**src/rtl/k423_br_pkg.sv**
```systemverilog
// k423_br_pkg: shared types and constants for the EX-stage redirect controller.
//   state_e    : redirect FSM states
//   redirect_t : redirect request bundle driven towards IF
package k423_br_pkg;

   localparam int K423_ADDR_W = 32;
   localparam int FLUSH_CYC_W = 3;

   typedef enum logic [1:0] {
      IDLE,
      REDIR,
      DRAIN
   } state_e;

   typedef struct packed {
      logic                   vld;
      logic [K423_ADDR_W-1:0] pc;
   } redirect_t;

endpackage

```
**src/rtl/k423_perf_cnt.sv**
```systemverilog
// k423_perf_cnt: CNT_W-bit enable-increment event counter, wraps at 2^CNT_W.
//   clk_i, rst_n_i : clock, async active-low reset
//   en_i           : count this cycle
//   cnt_o          : current count
module k423_perf_cnt #(
   parameter int CNT_W = 32
) (
   input  logic             clk_i,
   input  logic             rst_n_i,
   input  logic             en_i,
   output logic [CNT_W-1:0] cnt_o
);

   logic [CNT_W-1:0] cnt_q, cnt_d;

   always_comb cnt_d = en_i ? cnt_q + 1'b1 : cnt_q;

   always_ff @(posedge clk_i or negedge rst_n_i)
      if (!rst_n_i) cnt_q <= '0;
      else          cnt_q <= cnt_d;

   assign cnt_o = cnt_q;

endmodule

```
**src/rtl/utils_adder32.sv**
```systemverilog
// utils_adder32: plain W-bit adder with carry-in, result wraps modulo 2^W.
//   a_i, b_i : operands
//   cin_i    : carry in
//   sum_o    : a_i + b_i + cin_i (truncated to W bits)
module utils_adder32 #(
   parameter int W = 32
) (
   input  logic [W-1:0] a_i,
   input  logic [W-1:0] b_i,
   input  logic         cin_i,
   output logic [W-1:0] sum_o
);

   assign sum_o = a_i + b_i + {{(W-1){1'b0}}, cin_i};

endmodule

```
**src/rtl/k423_ex_redirect_ctrl.sv**
```systemverilog
// k423_ex_redirect_ctrl: EX-stage branch resolution -> front-end redirect sequencer.
//   ex_*_i / bju_*_i / pred_*_i : EX instruction, BJU outcome, IF prediction
//   trap_vld_i / trap_pc_i      : trap/CSR redirect request (pulse) and vector
//   redirect_*                  : redirect request to IF, held until redirect_rdy_i
//   flush_o / ex_stall_o        : kill younger stages / hold EX
//   misalign_o                  : registered pulse on taken target with bit[1] set
//   upd_*_o                     : registered predictor update, one pulse per resolved BJU
//   br_cnt_o / mispred_cnt_o    : resolved-BJU and mispredict counters
module k423_ex_redirect_ctrl
   import k423_br_pkg::*;
#(
   parameter int ADDR_W    = 32,
   parameter int FLUSH_CYC = 1,
   parameter int CNT_W     = 32
) (
   input  logic              clk_i,
   input  logic              rst_n_i,
   input  logic              ex_vld_i,
   input  logic              ex_is_bju_i,
   input  logic              ex_is_jal_i,
   input  logic [ADDR_W-1:0] ex_pc_i,
   input  logic              bju_br_tkn_i,
   input  logic [ADDR_W-1:0] bju_br_pc_i,
   input  logic              pred_tkn_i,
   input  logic [ADDR_W-1:0] pred_pc_i,
   input  logic              trap_vld_i,
   input  logic [ADDR_W-1:0] trap_pc_i,
   output logic              redirect_vld_o,
   output logic [ADDR_W-1:0] redirect_pc_o,
   input  logic              redirect_rdy_i,
   output logic              flush_o,
   output logic              ex_stall_o,
   output logic              misalign_o,
   output logic              upd_vld_o,
   output logic [ADDR_W-1:0] upd_pc_o,
   output logic [ADDR_W-1:0] upd_tgt_o,
   output logic              upd_tkn_o,
   output logic              upd_jal_o,
   output logic [CNT_W-1:0]  br_cnt_o,
   output logic [CNT_W-1:0]  mispred_cnt_o
);

   state_e                 state_q, state_d;
   logic [ADDR_W-1:0]      tgt_q, tgt_d;
   logic [FLUSH_CYC_W-1:0] cnt_q, cnt_d;
   logic                   mal_q, mal_d;
   logic                   upd_vld_q, upd_vld_d, upd_tkn_q, upd_tkn_d, upd_jal_q, upd_jal_d;
   logic [ADDR_W-1:0]      upd_pc_q, upd_pc_d, upd_tgt_q, upd_tgt_d;
   logic [ADDR_W-1:0]      fall;
   logic                   busy, res, mis, mal;
   redirect_t              redir;

   utils_adder32 #(.W(ADDR_W)) u_fall (
      .a_i   (ex_pc_i),
      .b_i   (ADDR_W'(4)),
      .cin_i (1'b0),
      .sum_o (fall)
   );

   // Resolution is gated by the stall so nothing resolves while a redirect is in flight.
   assign busy = (state_q != IDLE);
   assign res  = ex_vld_i & ex_is_bju_i & ~busy;
   assign mis  = res & ((bju_br_tkn_i != pred_tkn_i) | (bju_br_tkn_i & (bju_br_pc_i != pred_pc_i)));
   assign mal  = res & bju_br_tkn_i & bju_br_pc_i[1];

   always_ff @(posedge clk_i or negedge rst_n_i)
      if (!rst_n_i) state_q <= IDLE;
      else          state_q <= state_d;

   // A trap overrides everything, in every state, including a same-cycle IF handshake.
   always_comb begin
      state_d = state_q;
      tgt_d   = tgt_q;
      cnt_d   = cnt_q;
      if (trap_vld_i) begin
         state_d = REDIR;
         tgt_d   = trap_pc_i;
      end else begin
         case (state_q)
            IDLE:
               if (mis & ~mal) begin
                  state_d = REDIR;
                  tgt_d   = bju_br_tkn_i ? bju_br_pc_i : fall;
               end
            REDIR:
               if (redirect_rdy_i) begin
                  state_d = (FLUSH_CYC == 0) ? IDLE : DRAIN;
                  cnt_d   = FLUSH_CYC_W'(FLUSH_CYC);
               end
            DRAIN: begin
               cnt_d = cnt_q - 1'b1;
               if (cnt_q == FLUSH_CYC_W'(1)) state_d = IDLE;
            end
            default: state_d = IDLE;
         endcase
      end
   end

   always_comb begin
      redir.vld  = (state_q == REDIR);
      redir.pc   = redir.vld ? tgt_q : '0;
      ex_stall_o = busy;
      flush_o    = busy | trap_vld_i | (mis & ~mal);
   end

   assign redirect_vld_o = redir.vld;
   assign redirect_pc_o  = redir.pc;

   // Predictor update fields hold their last value between pulses.
   always_comb begin
      mal_d     = mal;
      upd_vld_d = res;
      upd_pc_d  = res ? ex_pc_i      : upd_pc_q;
      upd_tgt_d = res ? bju_br_pc_i  : upd_tgt_q;
      upd_tkn_d = res ? bju_br_tkn_i : upd_tkn_q;
      upd_jal_d = res ? ex_is_jal_i  : upd_jal_q;
   end

   always_ff @(posedge clk_i or negedge rst_n_i)
      if (!rst_n_i) begin
         tgt_q     <= '0;
         cnt_q     <= '0;
         mal_q     <= 1'b0;
         upd_vld_q <= 1'b0;
         upd_pc_q  <= '0;
         upd_tgt_q <= '0;
         upd_tkn_q <= 1'b0;
         upd_jal_q <= 1'b0;
      end else begin
         tgt_q     <= tgt_d;
         cnt_q     <= cnt_d;
         mal_q     <= mal_d;
         upd_vld_q <= upd_vld_d;
         upd_pc_q  <= upd_pc_d;
         upd_tgt_q <= upd_tgt_d;
         upd_tkn_q <= upd_tkn_d;
         upd_jal_q <= upd_jal_d;
      end

   assign misalign_o = mal_q;
   assign upd_vld_o  = upd_vld_q;
   assign upd_pc_o   = upd_pc_q;
   assign upd_tgt_o  = upd_tgt_q;
   assign upd_tkn_o  = upd_tkn_q;
   assign upd_jal_o  = upd_jal_q;

   k423_perf_cnt #(.CNT_W(CNT_W)) u_br_cnt (
      .clk_i   (clk_i),
      .rst_n_i (rst_n_i),
      .en_i    (res),
      .cnt_o   (br_cnt_o)
   );

   k423_perf_cnt #(.CNT_W(CNT_W)) u_mis_cnt (
      .clk_i   (clk_i),
      .rst_n_i (rst_n_i),
      .en_i    (mis),
      .cnt_o   (mispred_cnt_o)
   );

endmodule

```
**config.mk**
```make
export PLATFORM = ihp-sg13g2
export DESIGN_NAME = k423_ex_redirect_ctrl
export DESIGN_NICKNAME = d
export VERILOG_FILES = /design/src/rtl/k423_br_pkg.sv /design/src/rtl/k423_perf_cnt.sv /design/src/rtl/utils_adder32.sv /design/src/rtl/k423_ex_redirect_ctrl.sv
export SDC_FILE = /design/constraint.sdc
export NUM_CORES = 1
export LEC_CHECK = 0
export BUFFER_PORTS_ARGS = -buffer_cell sg13g2_buf_4
export CORE_ASPECT_RATIO = 1.25
export CORE_MARGIN = 20
export CORE_UTILIZATION = 50
export CTS_CLUSTER_DIAMETER = 120
export DETAILED_ROUTE_END_ITERATION = 10
export GPL_ROUTABILITY_DRIVEN = 0
export PLACE_DENSITY = 0.75
export RECOVER_POWER = 100
export SETUP_SLACK_MARGIN = 0.5
export SLEW_MARGIN = 20
export SYNTH_ARGS = -nofsm -noshare
export SYNTH_HDL_FRONTEND = slang
export SYNTH_SLANG_ARGS = --single-unit
```
**constraint.sdc**
```tcl
create_clock -name clk_i -period 2.5 [get_ports clk_i]
set_input_delay 0.25 -clock clk_i [delete_from_list [all_inputs] [get_ports clk_i]]
set_output_delay 0.25 -clock clk_i [all_outputs]
set_load 0.05 [all_outputs]
```
==> run_results.csv, run 1 <==
group,metric,value,unit
outcome,outcome,"finished with violations",
outcome,violations,"fanout limit",
global_routing,grt_max_degree,17,
synth,synth_warnings,1,
worst_setup_path,startpoint_type,"register",
timing,min_period_over_period,82.6,%
die,initial_core_util,51.6,%
pwr,p_comb_share,18.9,%
global_routing,antenna_found_initial,0,
clocking,cts_buffers,49,
layout,fin_area,20500,sq um
clocking,cts_root_buf,"buf_8",
synth,syn_inst,794,
pwr,ir_drop,0.0140,V
pwr,power_frac_seq,49.4,%
timing,finalCriticalPeriod,2.07,ns
die,die_x,199,um
run,maxCapViolations,0,
die,die-area,47400,sq um
timing,max_freq,484,MHz
layout,syn2layout_area_growth,30.3,%
synth,yosysTopAreaCell,"dfrbpq_1",
worst_setup_path,setup.worst_path.class,"register to output pin",
die,core-area,30500,sq um
synth,synth-seq-cells,169,
timing,slew_headroom,76.8,%
clocking,clkLatencyLatePin,0.37,ns
pwr,power.switching,2.16,mW
timing,fin_skew,0.00674,ns
timing,setup_viol,0,
timing,drv_fanout,1,
worst_setup_path,arrival,1.82,ns
placement,place_hpwl,33900,um
timing,finalHoldViolCount,0,
layout,diodes,0,
layout,drive_above_1_share,16.2,%
die,n_tap_cell,0,
layout,fillers,1495,
synth,synth_top_area_share,52.5,%
die,io_pins,304,
clocking,clock-sinks,169,
pwr,cellPowerDensity,427,nW/um^2
routing,drt-vias-per-instance,6.14,
routing,wl_per_cell,34.8,um
worst_setup_path,cp.required,2.25,ns
routing,route.vias.total,7188,
clocking,hold_buffers,0,
clocking,htreeDepth,5,
pwr,leakagePower,772,nW
clocking,cts.clk_slew.worst_paths,0.03,ns
routing,drc,0,
min_path,hp-class,"input port to register",
pwr,p_clk_share,31.6,%
worst_setup_path,cp_max_fo,7,
global_routing,grt-ovfl-total,0,
timing,worst_slew_pin_slew,0.582,ns
routing,drt-total-wl,40700,um
layout,final_cell_mix,"buf_1 (239), dfrbpq_1 (169), buf_4 (136), mux2_1 (115), xor2_1 (64)",
synth,ys_seq_area_share,52.5,%
layout,final_common_cell,"buf_1",
pwr,power.total,8.78,mW
timing,finalSetupTns,0,ns
worst_setup_path,cp-end-kind,"output pin",
pwr,internal-power,6.62,mW
placement,placed_cells,1108,
placement,io_buffer_count,303,
synth,syn_area,15800,sq um
layout,layout.cells.non_filler,1171,
global_routing,first_global_vias,7483,
min_path,worstHoldPathCells,3,
die,num_rows,51,
synth,synth_fp_nets,931,
layout,num-nets-final,1301,
clocking,cts_tree,"built",
clocking,clk_path_buf_depth,3,
routing,first_pass_iters,4,
global_routing,grt.total_usage,11.3,%
global_routing,grt_pass1_wl,58600,um
synth,ys_top_cells_by_area,"dfrbpq_1 (52%), mux2_1 (13%), xor2_1 (5.9%), xnor2_1 (5.6%), and2_1 (2.9%)",
synth,ys_types,30,
worst_setup_path,ff2ff_path_depth,8,
timing,rsz0062_at_grt,"false",
routing,antenna_left,0,
placement,placed_area,20200,sq um
layout,fin_util,67.3,%
synth,synth_area_per_cell,19.9,sq um
routing,drt_iter0_markers,444,
pwr,sw_frac_of_total,24.7,%
timing,finalMaxSlewViolations,0,
die,die_h,239,um
-- power by group through the flow --
stage / sequential [mW] / clock [mW] / combinational [mW]
after floorplan: 4.93 / 0 / 0.518
after global placement: 4.38 / 0 / 1.94
after detailed placement: 4.39 / 0 / 1.95
after CTS: 4.36 / 2.80 / 1.95
after global routing: 4.37 / 2.92 / 1.76
final: 4.34 / 2.78 / 1.66
-- registers in the layout (all words and copies together) (netlist names) --
signal	count
upd_jal_o	1
tgt_q	32
upd_tkn_o	1
u_mis_cnt.cnt_o	32
misalign_o	1
upd_pc_o	32
cnt_q	3
u_br_cnt.cnt_o	32
state_q	2
upd_vld_o	1
upd_tgt_o	32
-- through the flow --
step	setup slack (ns)	hold slack (ns)
finish	0.434	0.0456
global route	0.319	0.0309
CTS	0.518	0.0372
detailed placement	0.398	0.276
global placement	0.454	0.273
floorplan	0.715	0.300
-- routing by layer --
metal	wire length, um	part of all wire [%]	up-vias	global-route usage, %
Metal1	-	-	3624	-
Metal2	21500	53	3379	28.7
Metal3	17900	44	179	17.6
Metal4	1300	3.2	6	0.166
Metal5	18	0.044	-	0
-- cells by family after synthesis --
family / share of synthesized area (%)
buf+inv: 3.47
compound gates: 3.73
flops: 52.5
simple gates: 15.6
xor+xnor: 11.5
mux: 13.2
-- critical path, cell delays in order (launching register included) --
cell and delay [ns]:
dfrbpq_1 0.22, or2_1 0.17, nor2_1 0.26, o21ai_1 0.13, a21oi_1 0.22, nand2_2 0.10, buf_1 0.14, nand3b_1 0.07
buf_4 0.14
-- synth_stat cells --
cell and number:
dfrbpq_1 169, mux2_1 115, xor2_1 64, xnor2_1 61
nand2_1 59, and2_1 50, buf_1 42, o21ai_1 38
nand4_1 36, nand3_1 26, nor2_1 17, and4_1 16
inv_1 13, nor4_1 13, buf_2 9, nor2b_1 9
a21oi_1 8, a22oi_1 8, and3_1 7, nor3_1 7
nand2b_1 4, nor4_2 4, or2_1 4, a221oi_1 3
buf_4 3, nand3b_1 3, a21o_1 2, buf_8 2
a21oi_2 1, nor3_2 1
-- final cells by class --
cell class,instances,area (sq um),share of cell area [%]
Multi-Input combinational cell,556,6930,33.7
Clock inverter,9,49.0,0.238
Clock buffer,49,1500,7.32
Timing Repair Buffer,375,3710,18.1
Inverter,13,70.8,0.344
Sequential cell,169,8280,40.3
-- timing repair --
item | 4_1_cts | 5_1_grt
setup buffers | 1 | 4
resized for setup | 2 | 1
hold endpoints to repair | 0 | 0
setup endpoints to repair | 8 | 2
pin swaps | 0 | 2
-- path summary, 6_finish.rpt --
path,start,slack (ns),end
setup / recovery,state_q[0],0.43,flush_o
setup reg to reg,state_q[0],0.50,u_br_cnt.cnt_o[31]
min in group asynchronous,rst_n_i,0.39,tgt_q[12]
hold / removal,trap_pc_i[30],0.05,tgt_q[30]
hold reg to reg,u_br_cnt.cnt_o[31],0.27,u_br_cnt.cnt_o[31]
max in group asynchronous,rst_n_i,1.55,u_mis_cnt.cnt_o[10]
No activity file was read; power rests on OpenSTA's default activity.
==> inputs of run 2 (changes only) <==
--- a/config.mk
+++ b/config.mk
@@ -5,6 +5,7 @@
 export SDC_FILE = /design/constraint.sdc
 export NUM_CORES = 1
 export LEC_CHECK = 0
+export ABC_AREA = 1
 export BUFFER_PORTS_ARGS = -buffer_cell sg13g2_buf_4
 export CORE_ASPECT_RATIO = 1.25
 export CORE_MARGIN = 20
==> constraint.sdc (replaced) <==
create_clock -name clk_i -period 2 [get_ports clk_i]
set_input_delay 0.2 -clock clk_i [delete_from_list [all_inputs] [get_ports clk_i]]
set_output_delay 0.2 -clock clk_i [all_outputs]
set_load 0.05 [all_outputs]
==> run 2 against run 1 <==
The run ends with fanout limit, setup timing unresolved. Area after synthesis shrank 2.9%. Worst setup slack got worse by 1.0 ns. Die area shrank 2.3%. Clock skew rose by 0.0013 ns. Routed wire length rose by 65%. Total power up 34%. Critical path type is now register to register. Largest cell class is now buffers. Largest power group unchanged.
==> run_results.csv, run 2 <==
group,metric,value,unit
pwr,cellPowerDensity,444,nW/um^2
global_routing,first_global_vias,9854,
routing,wl_metal3,25200,um
clocking,clk_path_buf_depth,3,
die,core-area,30100,sq um
synth,syn_area,15300,sq um
layout,drive_above_1_share,32.5,%
clocking,clkLatencyLatePin,0.38,ns
routing,metal2Wirelength,32200,um
worst_setup_path,setup.worst_path.class,"register to register",
synth,syn_inst,953,
synth,yosysMostFrequentCell,"dfrbpq_1",
die,die-area,46300,sq um
routing,wl_per_cell,38.1,um
layout,syn2layout_area_growth,72.7,%
outcome,violations,"fanout limit, setup timing",
layout,diodes,0,
layout,final_cell_mix,"buf_1 (441), buf_4 (167), dfrbpq_1 (157), inv_1 (119), buf_2 (93)",
placement,place_ws,-0.381,ns
synth,ys_types,27,
global_routing,grt_use_metal3,21.6,%
clocking,cts_tree,"built",
clocking,cts_buffers,49,
clocking,cts.clk_slew.worst_paths,0.03,ns
routing,dr_wl_metal4,9600,um
pwr,ir_drop,0.0115,V
die,num_rows,51,
synth,yosysTopAreaCell,"dfrbpq_1",
global_routing,grt_util_metal2,39.5,%
min_path,hp-class,"input port to register",
layout,final_common_cell,"buf_1",
synth,synth_fp_nets,1090,
timing,min_period_over_period,128,%
worst_setup_path,cp_max_fo,3,
timing,finalCriticalPeriod,2.57,ns
routing,antenna_left,0,
layout,num-nets-final,1890,
routing,drt_iter0_markers,1395,
layout,fillers,837,
timing,finalHoldViolCount,0,
routing,first_pass_iters,5,
worst_setup_path,cp.required,2.25,ns
clocking,cts_root_buf,"buf_8",
timing,max_freq,389,MHz
synth,ys_top_cells_by_area,"dfrbpq_1 (54%), xnor2_1 (5.4%), a21oi_1 (5.2%), nand2_1 (5.0%), nor2_1 (4.9%)",
routing,route.vias.total,11400,
routing,drt-vias-per-instance,6.50,
timing,setup_slack,-0.567,ns
synth,synth_area_per_cell,16.1,sq um
timing,finalSetupTns,-17.42,ns
timing,rsz0062_at_grt,"true",
worst_setup_path,cpMaxStageDelayCell,"dfrbpq_2",
global_routing,antenna_found_initial,0,
timing,slew_headroom,87.4,%
timing,finalMaxSlewViolations,0,
placement,place_hpwl,35700,um
synth,synth_common_cells,"dfrbpq_1 (169), inv_1 (123), nand2_1 (106), nor2_1 (104), a21oi_1 (87)",
global_routing,grt-ovfl-total,0,
die,die_x,197,um
synth,synth_top_area_share,54.1,%
global_routing,grt.total_usage,15.1,%
timing,drv_fanout,1,
timing,setup_viol,59,
worst_setup_path,slowest_delay,0.21,ns
global_routing,grt_busiest_layer,"Metal2",
synth,ys_seq_area_share,54.1,%
worst_setup_path,startpoint_type,"register",
global_routing,metal4_usage,1.79,%
worst_setup_path,crit_path_frequent_cell,"buf_1",
global_routing,grt_pass1_wl,77500,um
clocking,htreeDepth,5,
die,initial_core_util,50.9,%
worst_setup_path,arrival,2.82,ns
timing,fin_skew,0.00802,ns
layout,fin_util,87.9,%
die,n_tap_cell,0,
timing,worst_slew_pin_slew,0.316,ns
clocking,clock-sinks,169,
routing,drt-total-wl,67200,um
die,die_h,236,um
routing,drc,0,
outcome,outcome,"finished with violations",
die,io_pins,304,
pwr,leakagePower,550,nW
global_routing,grt_max_degree,17,
placement,io_buffer_count,303,
run,maxCapViolations,0,
synth,synth-seq-cells,169,
synth,ys.flop_type,"dfrbpq_1",
worst_setup_path,cp-end-kind,"register",
synth,synth_warnings,1,
run 2: changes by cell type in the layout (fill, tap and decap cells not counted), sizes merged, moves of 19 or more:
cell | previous run | this run
nor2 | 17 | 113
nand2 | 59 | 112
buf | 424 | 835
a21oi | 9 | 87
inv | 22 | 133
nor2b | 9 | 35
xor2 | 64 | 21
nand4 | 36 | 17
mux2 | 115 | 21
and2 | 50 | 4
run 2: path summary, 6_finish.rpt:
| check | startpoint | to | slack (ns) | depth (start not counted) |
|---|---|---|---|---|
| max | u_br_cnt.cnt_o[0] | u_br_cnt.cnt_o[3] | -0.57 | 28 |
| min | trap_pc_i[13] | tgt_q[13] | 0.02 | 3 |
| max reg2reg | u_br_cnt.cnt_o[0] | u_br_cnt.cnt_o[3] | -0.57 | 28 |
| min reg2reg | tgt_q[16] | tgt_q[16] | 0.29 | 2 |
| max in group asynchronous | rst_n_i | upd_pc_o[0] | 0.98 | 4 |
| min in group asynchronous | rst_n_i | upd_pc_o[28] | 0.29 | 2 |
run 2: per-layer routing:
layer / up-vias / part of all wire (%)
Metal2: 5480 / 48
Metal3: 1082 / 38
Metal5: - / 0.21
Metal4: 35 / 14
Metal1: 4851 / -
run 2: critical path: cells and delay by family (launching register included):
kind	cells	cell delay (ns)
xor gates and xnor gates	1	0.09
buffers and inverters	26	1.99
DFF	1	0.21
and+or+nand+nor	1	0.17
run 2: area by class of cell:
type                       count  area (sq um)  share of cell area (%)
timing repair buffer         786          9180                    34.7
sequential                   169          8300                    31.4
multi-input combinational    623          6680                    25.2
clock buffer                  50          1510                    5.71
inverter                     124           733                    2.77
clock inverter                 9          49.0                   0.185
run 2: cell families after synthesis:
| family | after synthesis | synth area share [%] |
|---|---|---|
| and+or+nand+nor | 367 | 20.0 |
| buffers and inverters | 161 | 6.24 |
| xor gates and xnor gates | 78 | 7.39 |
| muxes | 21 | 2.49 |
| DFF | 169 | 54.1 |
| AOI/OAI and AO/OA | 157 | 9.85 |
run 2: per-stage QoR:
step                      hold WS (ns)  cell area (sq um)  power (mW)  std cells
final                           0.0170              26400        11.7       1761
after global routing            0.0131              26400        12.0       1761
after CTS                      0.00340              25100        11.4       1680
after detailed placement         0.280              21000        7.79       1402
after global placement           0.278              21000        7.75       1402
after floorplan                  0.265              15400        6.64        953
run 2: power by group:
part / internal, mW / switching [mW]
clock: 2.39 / 1.26
combinational: 0.938 / 1.74
sequential: 5.16 / 0.241
total: 8.50 / 3.24
run 2: repair_timing:
action / in CTS / in global routing
setup buffers: 219 / 80
endpoints found under the setup margin: 138 / 136
hold endpoints to repair: 0 / 1
resized for setup: 166 / 246
pin swaps: 50 / 77
hold buffers: 0 / 1
==> inputs of run 3 (changes only) <==
--- a/config.mk
+++ b/config.mk
@@ -6,14 +6,14 @@
 export NUM_CORES = 1
 export LEC_CHECK = 0
 export ABC_AREA = 1
-export BUFFER_PORTS_ARGS = -buffer_cell sg13g2_buf_4
+export BUFFER_PORTS_ARGS = -buffer_cell sg13g2_buf_2
 export CORE_ASPECT_RATIO = 1.25
 export CORE_MARGIN = 20
-export CORE_UTILIZATION = 50
+export CORE_UTILIZATION = 47
 export CTS_CLUSTER_DIAMETER = 120
 export DETAILED_ROUTE_END_ITERATION = 10
 export GPL_ROUTABILITY_DRIVEN = 0
-export PLACE_DENSITY = 0.75
+export PLACE_DENSITY = 0.74
 export RECOVER_POWER = 100
 export SETUP_SLACK_MARGIN = 0.5
 export SLEW_MARGIN = 20
==> constraint.sdc (replaced) <==
create_clock -name clk_i -period 2.2 [get_ports clk_i]
set_input_delay 0.22 -clock clk_i [delete_from_list [all_inputs] [get_ports clk_i]]
set_output_delay 0.22 -clock clk_i [all_outputs]
set_load 0.05 [all_outputs]
==> run 3 against run 2 <==
Clock skew is essentially flat. Total power decreased by 14%. First-iteration DRC count shrank 51%. Worst setup slack gained 0.22 ns. Fmax increased by 0.77%. Critical path type unchanged. Non-clock buffer count decreased by 138. Largest power group unchanged. Routed wire length is 25% lower. Count of clock-buffer cells in the layout increased by 1. Clock power shrank 11%. Die area rose by 5.2%. Flip-flop and latch count did not move. The run still ends with fanout limit, setup timing unresolved.
==> run_results.csv, run 3 (synthesis gave the netlist of run 2 again) <==
group,metric,value,unit
routing,first_pass_iters,5,
placement,io_buffer_count,303,
outcome,violations,"fanout limit, setup timing",
routing,drt-total-wl,50600,um
routing,drt_iter0_markers,690,
worst_setup_path,timing.rr.start,"u_mis_cnt.cnt_o[4]",
layout,syn2layout_area_growth,45.4,%
clocking,htreeDepth,5,
outcome,outcome,"finished with violations",
die,n_tap_cell,0,
worst_setup_path,slowest_delay,0.20,ns
timing,finalCriticalPeriod,2.55,ns
routing,wl_metal3,21900,um
pwr,ir_drop,0.00732,V
worst_setup_path,setup.worst_path.class,"register to register",
min_path,hp-start,"trap_pc_i[4]",
placement,place_hpwl,35100,um
clocking,cts_root_buf,"buf_8",
worst_setup_path,cp_max_fo,2,
die,die_x,201,um
worst_setup_path,startpoint_type,"register",
clocking,cts_buffers,49,
routing,dr_wl_metal4,2880,um
die,die_h,242,um
clocking,clkLatencyLatePin,0.38,ns
worst_setup_path,crit_family,"buffers and inverters",
layout,num-nets-final,1752,
clocking,clock-sinks,169,
global_routing,grt_pass1_wl,69100,um
layout,diodes,0,
layout,layout.cells.non_filler,1624,
routing,drt-vias-per-instance,5.79,
clocking,cts_tree,"built",
worst_setup_path,startpoint,"u_mis_cnt.cnt_o[4]",
timing,finalSetupTns,-5.03,ns
global_routing,grt-ovfl-total,0,
clocking,cts.clk_slew.worst_paths,0.03,ns
die,num_rows,52,
timing,rsz0062_at_grt,"true",
global_routing,first_global_vias,9098,
timing,finalMaxSlewViolations,0,
timing,setup_viol,29,
timing,slew_headroom,88.3,%
global_routing,antenna_found_initial,0,
layout,fillers,1548,
worst_setup_path,cpMaxStageDelayCell,"dfrbpq_2",
routing,wl_per_cell,31.2,um
timing,setup_slack,-0.348,ns
routing,route.vias.total,9403,
placement,place_ws,-0.125,ns
worst_setup_path,crit_path_frequent_cell,"buf_1",
placement,placed_cells,1353,
routing,antenna_left,0,
pwr,leakagePower,742,nW
timing,holdWs,0.0287,ns
worst_setup_path,arrival,2.79,ns
routing,metal2Wirelength,25800,um
worst_setup_path,cp-end-kind,"register",
layout,final_common_cell,"buf_1",
timing,min_period_over_period,116,%
worst_setup_path,cp.required,2.44,ns
timing,max_freq,392,MHz
global_routing,grt.total_usage,12.8,%
layout,drive_above_1_share,21.8,%
die,initial_core_util,48.3,%
timing,finalHoldViolCount,0,
layout,final_cell_mix,"buf_1 (448), buf_2 (183), dfrbpq_1 (156), inv_1 (122), nor2_1 (89)",
run,maxCapViolations,0,
routing,drc,0,
worst_setup_path,path_buf_inv,22,
die,core-area,31700,sq um
min_path,hp-class,"input port to register",
timing,drv_fanout,1,
die,io_pins,304,
timing,fin_skew,0.00754,ns
pwr,cellPowerDensity,451,nW/um^2
clocking,clk_path_buf_depth,3,
timing,worst_slew_pin_slew,0.292,ns
die,die-area,48700,sq um
global_routing,grt_max_degree,17,
==> run 3: layout make-up <==
class / count / area, sq um / share of cell area (%)
clock inverters: 9 / 49.0 / 0.220
repair buffers: 648 / 5320 / 23.9
inverters: 124 / 728 / 3.27
clock buffers: 51 / 1520 / 6.82
multi-input cells: 623 / 6360 / 28.5
flip-flops and latches: 169 / 8300 / 37.3
==> run 3: timing repair <==
| action | 4_1_cts | 5_1_grt |
|---|---|---|
| resized for setup | 55 | 131 |
| pin swaps | 32 | 40 |
| setup buffers | 183 | 28 |
| hold endpoints to repair | 0 | 0 |
| hold buffers | 0 | 0 |
| setup endpoints to repair | 83 | 127 |
==> run 3: power breakdown <==
part	switching (mW)	internal [mW]
clock network	1.08	2.18
registers	0.175	4.70
logic	1.38	0.528
total	2.63	7.40
==> run 3: worst paths after layout <==
kind                            slack [ns]                 end  depth (start not counted)
worst max register to register       -0.35  u_mis_cnt.cnt_o[9]                         27
min in group asynchronous             0.39        upd_pc_o[24]                          2
worst min-delay path                  0.03            tgt_q[4]                          3
worst min register to register        0.29           tgt_q[14]                          2
worst max-delay path                 -0.35  u_mis_cnt.cnt_o[9]                         27
max in group asynchronous             1.08  u_br_cnt.cnt_o[17]                          4
==> run 3: stage by stage <==
stage	utilization (%)	instance area (sq um)	total power [mW]
finish	70.3	22300	10.0
floorplan	-	15400	6.03
detailed placement	59.6	18900	6.77
CTS	69.6	22100	10.0
global route	70.3	22300	10.3
global placement	59.6	18900	6.74
==> run 3: per-layer routing <==
metal,share of wire (%),up-vias,global-route usage (%)
Metal5,0.095,-,0
Metal4,5.7,10,0.565
Metal3,43,375,20.1
Metal2,51,4450,31.9
Metal1,-,4568,-
==> run 3: tightest hold or removal path, delay by kind of cell <==
family	cells	cell delay [ns]
compound gates	1	0.06
buf+inv	2	0.09
